`src/rtl/sat_counter.sv`:
```
`default_nettype none
// ============================================================================
// Module   : sat_counter
// Brief    : Saturating up-counter with synchronous clear; clear wins over a
//            same-cycle increment.
// Revision : 1.0 - initial release
// ============================================================================
module sat_counter #(
   parameter int W = 16
) (
   input  logic         clk_i,
   input  logic         rst_i,
   input  logic         inc_i,
   input  logic         clr_i,
   output logic [W-1:0] count_o
);

   localparam logic [W-1:0] c_ONE = {{(W-1){1'b0}}, 1'b1};

   logic [W-1:0] count_q;

   // Count up on inc, stick at all-ones, clear has priority
   always_ff @(posedge clk_i) begin
      if (rst_i || clr_i) begin
         count_q <= '0;
      end else if (inc_i && (count_q != '1)) begin
         count_q <= count_q + c_ONE;
      end
   end

   assign count_o = count_q;

endmodule : sat_counter
`default_nettype wire

```
`config.mk`:
```
export PLATFORM = asap7
export DESIGN_NAME = sat_counter
export DESIGN_NICKNAME = d
export VERILOG_FILES = /design/src/rtl/sat_counter.sv
export SDC_FILE = /design/constraint.sdc
export NUM_CORES = 1
export LEC_CHECK = 0
export BUFFER_PORTS_ARGS = -buffer_cell BUFx2_ASAP7_75t_R
export CORE_UTILIZATION = 57
export CORNER = BC
export CTS_CLUSTER_DIAMETER = 50
export DETAILED_ROUTE_END_ITERATION = 8
export PLACE_DENSITY = 0.83
export SETUP_SLACK_MARGIN = 40.0
export SYNTH_ARGS = -nofsm -noshare
export SYNTH_HDL_FRONTEND = slang
export SYNTH_SLANG_ARGS = --single-unit
```
`constraint.sdc`:
```
# times in ps, capacitances in fF
create_clock -name clk_i -period 360 [get_ports clk_i]
set_input_delay 72 -clock clk_i [delete_from_list [all_inputs] [get_ports clk_i]]
set_output_delay 72 -clock clk_i [all_outputs]
set_load 5 [all_outputs]
```
# After elaboration in Yosys (flattened, before gate mapping)
# Index checks and enable logic that the tools add are counted.
[word_totals]
mem_bits_ro = 0
latchBits = 0
out_inout_bits = 16
n_memories = 0
reg_bits = 16
mem_bits_rw = 0
word_cells = 5
[classes]
div = 0
order_cmp = 0
multipliers = 0
n_reduce_logical = 2
bitwise = 0
shift = 0
muxes = 0
eq_ne = 1
n_addsub = 1
[op_table]
columns = ["operator", "n"]
rows = [
  ["adder 16 x 1 -> 16 bit, second input constant", 1],
  ["inequality test 16 bit, second input constant", 1],
  ["logical AND 1 bit", 1],
  ["logical OR 1 bit", 1],
]

# Logic depth before layout (Yosys ltp)
[logic_depth]
word_depth = 2
ltp_mapped = 6
mapped_depth_nobuf = 4

# Worst setup path before layout
# No wires, ideal clock.
[synth_path]
path_kind = "register to register"
from = "register count_q[3], in the netlist count_o[3]"
to = "register count_q[1], in the netlist count_o[1]"
path_stages_with_launch = 6
arrival_time_ps = 169.9
slack_ps = 174.9
setup_time_ps = 15.2
period_less_slack_ps = 185.1
path_cell_list = "DFFHQNx1 > OR5x1 > BUFx3 > OR4x2 > NAND3x1 > OA211x2"
[synth_via]
elab_chain_len = 2
[synth_lines]
columns = ["element", "line_no", "rtl"]
rows = [
  ["start, declared", "20", "logic [W-1:0] count_q;"],
  ["start signal, assigned", "27", "count_q <= count_q + c_ONE;"],
  ["inequality test 16 bit", "26", "end else if (inc_i && (count_q != '1)) begin"],
  ["logical AND 1 bit", "26", ""],
]
# No other way between the ends.
# A chain may end at the register's enable or synchronous reset.

# Final worst setup path
[layout_path]
from = "register count_q[12], in the netlist count_o[12]"
to = "output port count_o[12]"
[layout_lines]
columns = ["element", "line_no", "rtl"]
rows = [
  ["end, declared", "15", "output logic [W-1:0] count_o"],
]
# No word-level cell between the ends.

==> impl_table.tex <==
\begin{tabular}{lr}
\hline
Metric & Value \\
\hline
\multicolumn{2}{l}{\textbf{Detailed routing}} \\
WL M2 & 80 µm \\
WL/cell & 1.468 µm \\
Starting DRT DRC Count & 9 \\
Final Routed Wirelength & 229 µm \\
M4 wire len & 21 µm \\
Residual antenna-violating net count after detailed routing & 0 \\
Routed wl M3 & 114 µm \\
Number of iterations in the first detailed-routing pass & 2 \\
DR DRC count & 0 \\
DR vias & 988 \\
Detailed-route vias per instance & 6.333 \\
\multicolumn{2}{l}{\textbf{Place}} \\
Global placer's final weighted congestion & 0.4956 \\
IO buf count & 19 \\
Area after detailed placement & 15.13 µm² \\
Detail Placement HPWL & 177.8 µm \\
Placement-stage worst setup slack & 157.1 ps \\
\multicolumn{2}{l}{\textbf{Job}} \\
Max-cap violations & 0 \\
\multicolumn{2}{l}{\textbf{Global routing}} \\
Pin count of the biggest net entering global routing & 13 \\
Fraction of M2 tracks used by global routing & 14.24\% \\
Total track usage & 6.957\% \\
Leftover overflow at the end of global routing & 0 \\
Global route hottest layer & M2 \\
GRT M4 Usage & 2.955\% \\
Via count of the first global-routing pass & 948 \\
M3 usage & 13.75\% \\
Wire length of the first global-routing pass & 392 µm \\
\multicolumn{2}{l}{\textbf{Clocking}} \\
CTS tree & done \\
Cts hold-fix bufs & 0 \\
Resized cells post-CTS & 0 \\
CTS H-tree lvls & 1 \\
Post-CTS setup buffer count & 0 \\
Total clock sinks & 16 \\
Number of buffers on the longest clock path & 2 \\
TritonCTS buffer count & 3 \\
Worst skew pair latency & 34 ps \\
Clock slew at reported path FFs & 22 ps \\
Cell chosen for the clock root & BUFx2\_ASAP7\_75t\_R \\
\multicolumn{2}{l}{\textbf{Finish}} \\
Layout cell share with drive strength beyond 1 & 33.61\% \\
Final Cell Area & 15.47 µm² \\
Largest register FFs & 16 \\
Area added between synthesis and finish & 17.50\% \\
Antenna cell count & 0 \\
Number of nets in the layout & 127 \\
\multicolumn{2}{l}{\textbf{Yosys}} \\
Area contributors post-synth & DFFHQNx1\_ASAP7\_75t\_R (35\%), AO31x2\_ASAP7\_75t\_R (7.1\%), INVx1\_ASAP7\_75t\_R (6.0\%), AND3x1\_ASAP7\_75t\_R (5.3\%), OR3x1\_ASAP7\_75t\_R (5.3\%) \\
FFs w/ async S/R, synth & 0\% \\
Portion of synthesized cell area occupied by the leading cell type & 35.44\% \\
Area of the mapped netlist & 13.17 µm² \\
Cell count after synthesis & 104 \\
Syn Area/Cell & 0.1266 µm² \\
Cell type with the highest aggregate area in the netlist & DFFHQNx1\_ASAP7\_75t\_R \\
Leading cell type by number of instances after synthesis & INVx1\_ASAP7\_75t\_R \\
Main flop type after synthesis & DFFHQNx1\_ASAP7\_75t\_R \\
Total of flip-flops plus latches after synthesis & 16 \\
Number of nets produced by synthesis & 108 \\
Synth unique cells & 27 \\
Top cell types by occurrence after synthesis & INVx1\_ASAP7\_75t\_R (18), DFFHQNx1\_ASAP7\_75t\_R (16), AND3x1\_ASAP7\_75t\_R (8), OR3x1\_ASAP7\_75t\_R (8), AO21x1\_ASAP7\_75t\_R (7) \\
Number of warnings reported in the yosys synthesis log & 1 \\
Sequential element share of the synthesized area & 35.44\% \\
\multicolumn{2}{l}{\textbf{Floorplan}} \\
DIE WIDTH & 6.806 µm \\
Initial Utilization & 60.36\% \\
Site Rows & 17 \\
Boundary pin count & 20 \\
Overall die height & 6.806 µm \\
Core region area & 21.81 µm² \\
DIE AREA & 46.32 µm² \\
\multicolumn{2}{l}{\textbf{Timing}} \\
Setup ws final & 158.0 ps \\
Endpoints failing hold & 0 \\
Tightest slew margin relative to the limit & 80.99\% \\
Maximum clock frequency & 4952 MHz \\
Setup violation total in the final timing report & 0 \\
Clock skew & 2.583 ps \\
Final worst-path cycle share & 56.10\% \\
Pin slew with the least headroom to its limit & 60.82 ps \\
Setup repair after global routing missed its margin & no \\
Clock period minus worst slack & 202.0 ps \\
Final Slew Violations & 0 \\
Setup total negative slack & 0 ps \\
\multicolumn{2}{l}{\textbf{Worst setup path}} \\
Cell-by-cell trace of the critical path & INVx1, BUFx2 \\
Maximum fanout along the worst path & 6 \\
Endpoint class of the critical path & output port \\
Worst EP arrival & 130 ps \\
WP buf/inv & 2 \\
Category of the critical setup timing path & register to output port \\
Worst Setup Start Kind & register \\
Req. time, crit path & 288 ps \\
Family with the most delay on the worst path & flip-flops \\
Critical Path Slowest Stage Cell & DFFHQNx1\_ASAP7\_75t\_R \\
Biggest cell delay along the critical path & 53 ps \\
\multicolumn{2}{l}{\textbf{Power and ir drop}} \\
Total power density per cell area & 7322 mW/mm² \\
Worst IR Drop VDD & 3130 µV \\
Sequential power share & 59.3\% \\
Switching power & 26.66 µW \\
Combinational Power Share & 4.8\% \\
Power Internal & 86.60 µW \\
Fraction of power spent switching nets & 23.53\% \\
Portion of total power attributed to the clock network & 35.9\% \\
Static leakage & 9.078 nW \\
\multicolumn{2}{l}{\textbf{Hold path}} \\
Hold crit path type & register to register \\
\multicolumn{2}{l}{\textbf{Outcome}} \\
Run status & complete, no violations \\
\hline
\end{tabular}
cells in the final DEF (no fill, tap or decap):
cell / count
AND5x1_ASAP7_75t_R: 1
INVx1_ASAP7_75t_R: 18
OAI21x1_ASAP7_75t_R: 1
AND3x1_ASAP7_75t_R: 8
BUFx4f_ASAP7_75t_R: 1
OR3x1_ASAP7_75t_R: 8
AOI221x1_ASAP7_75t_R: 1
AND3x2_ASAP7_75t_R: 1
OA21x2_ASAP7_75t_R: 2
OR2x4_ASAP7_75t_R: 1
OR2x2_ASAP7_75t_R: 2
DFFHQNx1_ASAP7_75t_R: 16
NAND2x1_ASAP7_75t_R: 1
OR5x1_ASAP7_75t_R: 2
BUFx2_ASAP7_75t_R: 22
AND2x2_ASAP7_75t_R: 3
NOR2x1_ASAP7_75t_R: 4
AOI21x1_ASAP7_75t_R: 4
AO31x2_ASAP7_75t_R: 4
OR4x2_ASAP7_75t_R: 2
OR4x1_ASAP7_75t_R: 5
NAND3x1_ASAP7_75t_R: 1
OR3x4_ASAP7_75t_R: 1
AOI211x1_ASAP7_75t_R: 1
AO21x1_ASAP7_75t_R: 7
NOR3x1_ASAP7_75t_R: 3
OA211x2_ASAP7_75t_R: 2
power groups by stage:
stage / Sequential (mW) / Clock, mW / Combinational (mW)
floorplan: 0.0699 / 0 / 0.00367
global placement: 0.0700 / 0 / 0.00531
detailed placement: 0.0700 / 0 / 0.00537
CTS: 0.0672 / 0.0407 / 0.00539
global route: 0.0672 / 0.0429 / 0.00559
finish: 0.0672 / 0.0407 / 0.00540
worst paths after layout:
| check | start | to | slack [ps] | depth (start not counted) |
|---|---|---|---|---|
| worst max register to register | count_o[3]$_SDFFE_PP0P_ | count_o[1]$_SDFFE_PP0P_ | 171 | 4 |
| worst min register to register | count_o[7]$_SDFFE_PP0P_ | count_o[7]$_SDFFE_PP0P_ | 42 | 1 |
| worst min-delay path | count_o[7]$_SDFFE_PP0P_ | count_o[7]$_SDFFE_PP0P_ | 42 | 1 |
| worst max-delay path | count_o[12]$_SDFFE_PP0P_ | count_o[12] | 158 | 2 |
stage by stage:
stage | util, % | instances | hold WS, ps | total power, mW
6_report | 70.92 | 156 | 42.01 | 0.1133
5_1_grt | 70.92 | 156 | 44.88 | 0.1157
4_1_cts | 70.92 | 156 | 42.03 | 0.1133
3_5_place_dp | 69.38 | 152 | 41.92 | 0.07535
3_3_place_gp | 69.38 | 152 | 40.73 | 0.07528
2_1_floorplan | - | 104 | 39.64 | 0.07361
area by class of cell:
class                      count  area, µm²
inverter                      18     0.7873
clock buffer                   4     0.3353
multi-input combinational     65      7.305
sequential                    16      4.666
fill                         118      6.342
tap                           34     0.9914
timing repair buffer          19      1.385
cells by family (layout without fill, tap and decap cells):
group / after synthesis / in the layout / synth area share [%]
AOI/OAI and AO/OA: 22 / 22 / 22.37
and+or+nand+nor: 43 / 43 / 33.11
buffers and inverters: 23 / 41 / 9.081
DFF: 16 / 16 / 35.44
layer usage:
layer  part of all wire [%]  up-vias
M3                       50       61
M6                        0        0
M1                        -      400
M4                      9.2       17
M2                       35      510
M7                        0        -
M5                      5.2        0
(Power assumes the default switching activity.)
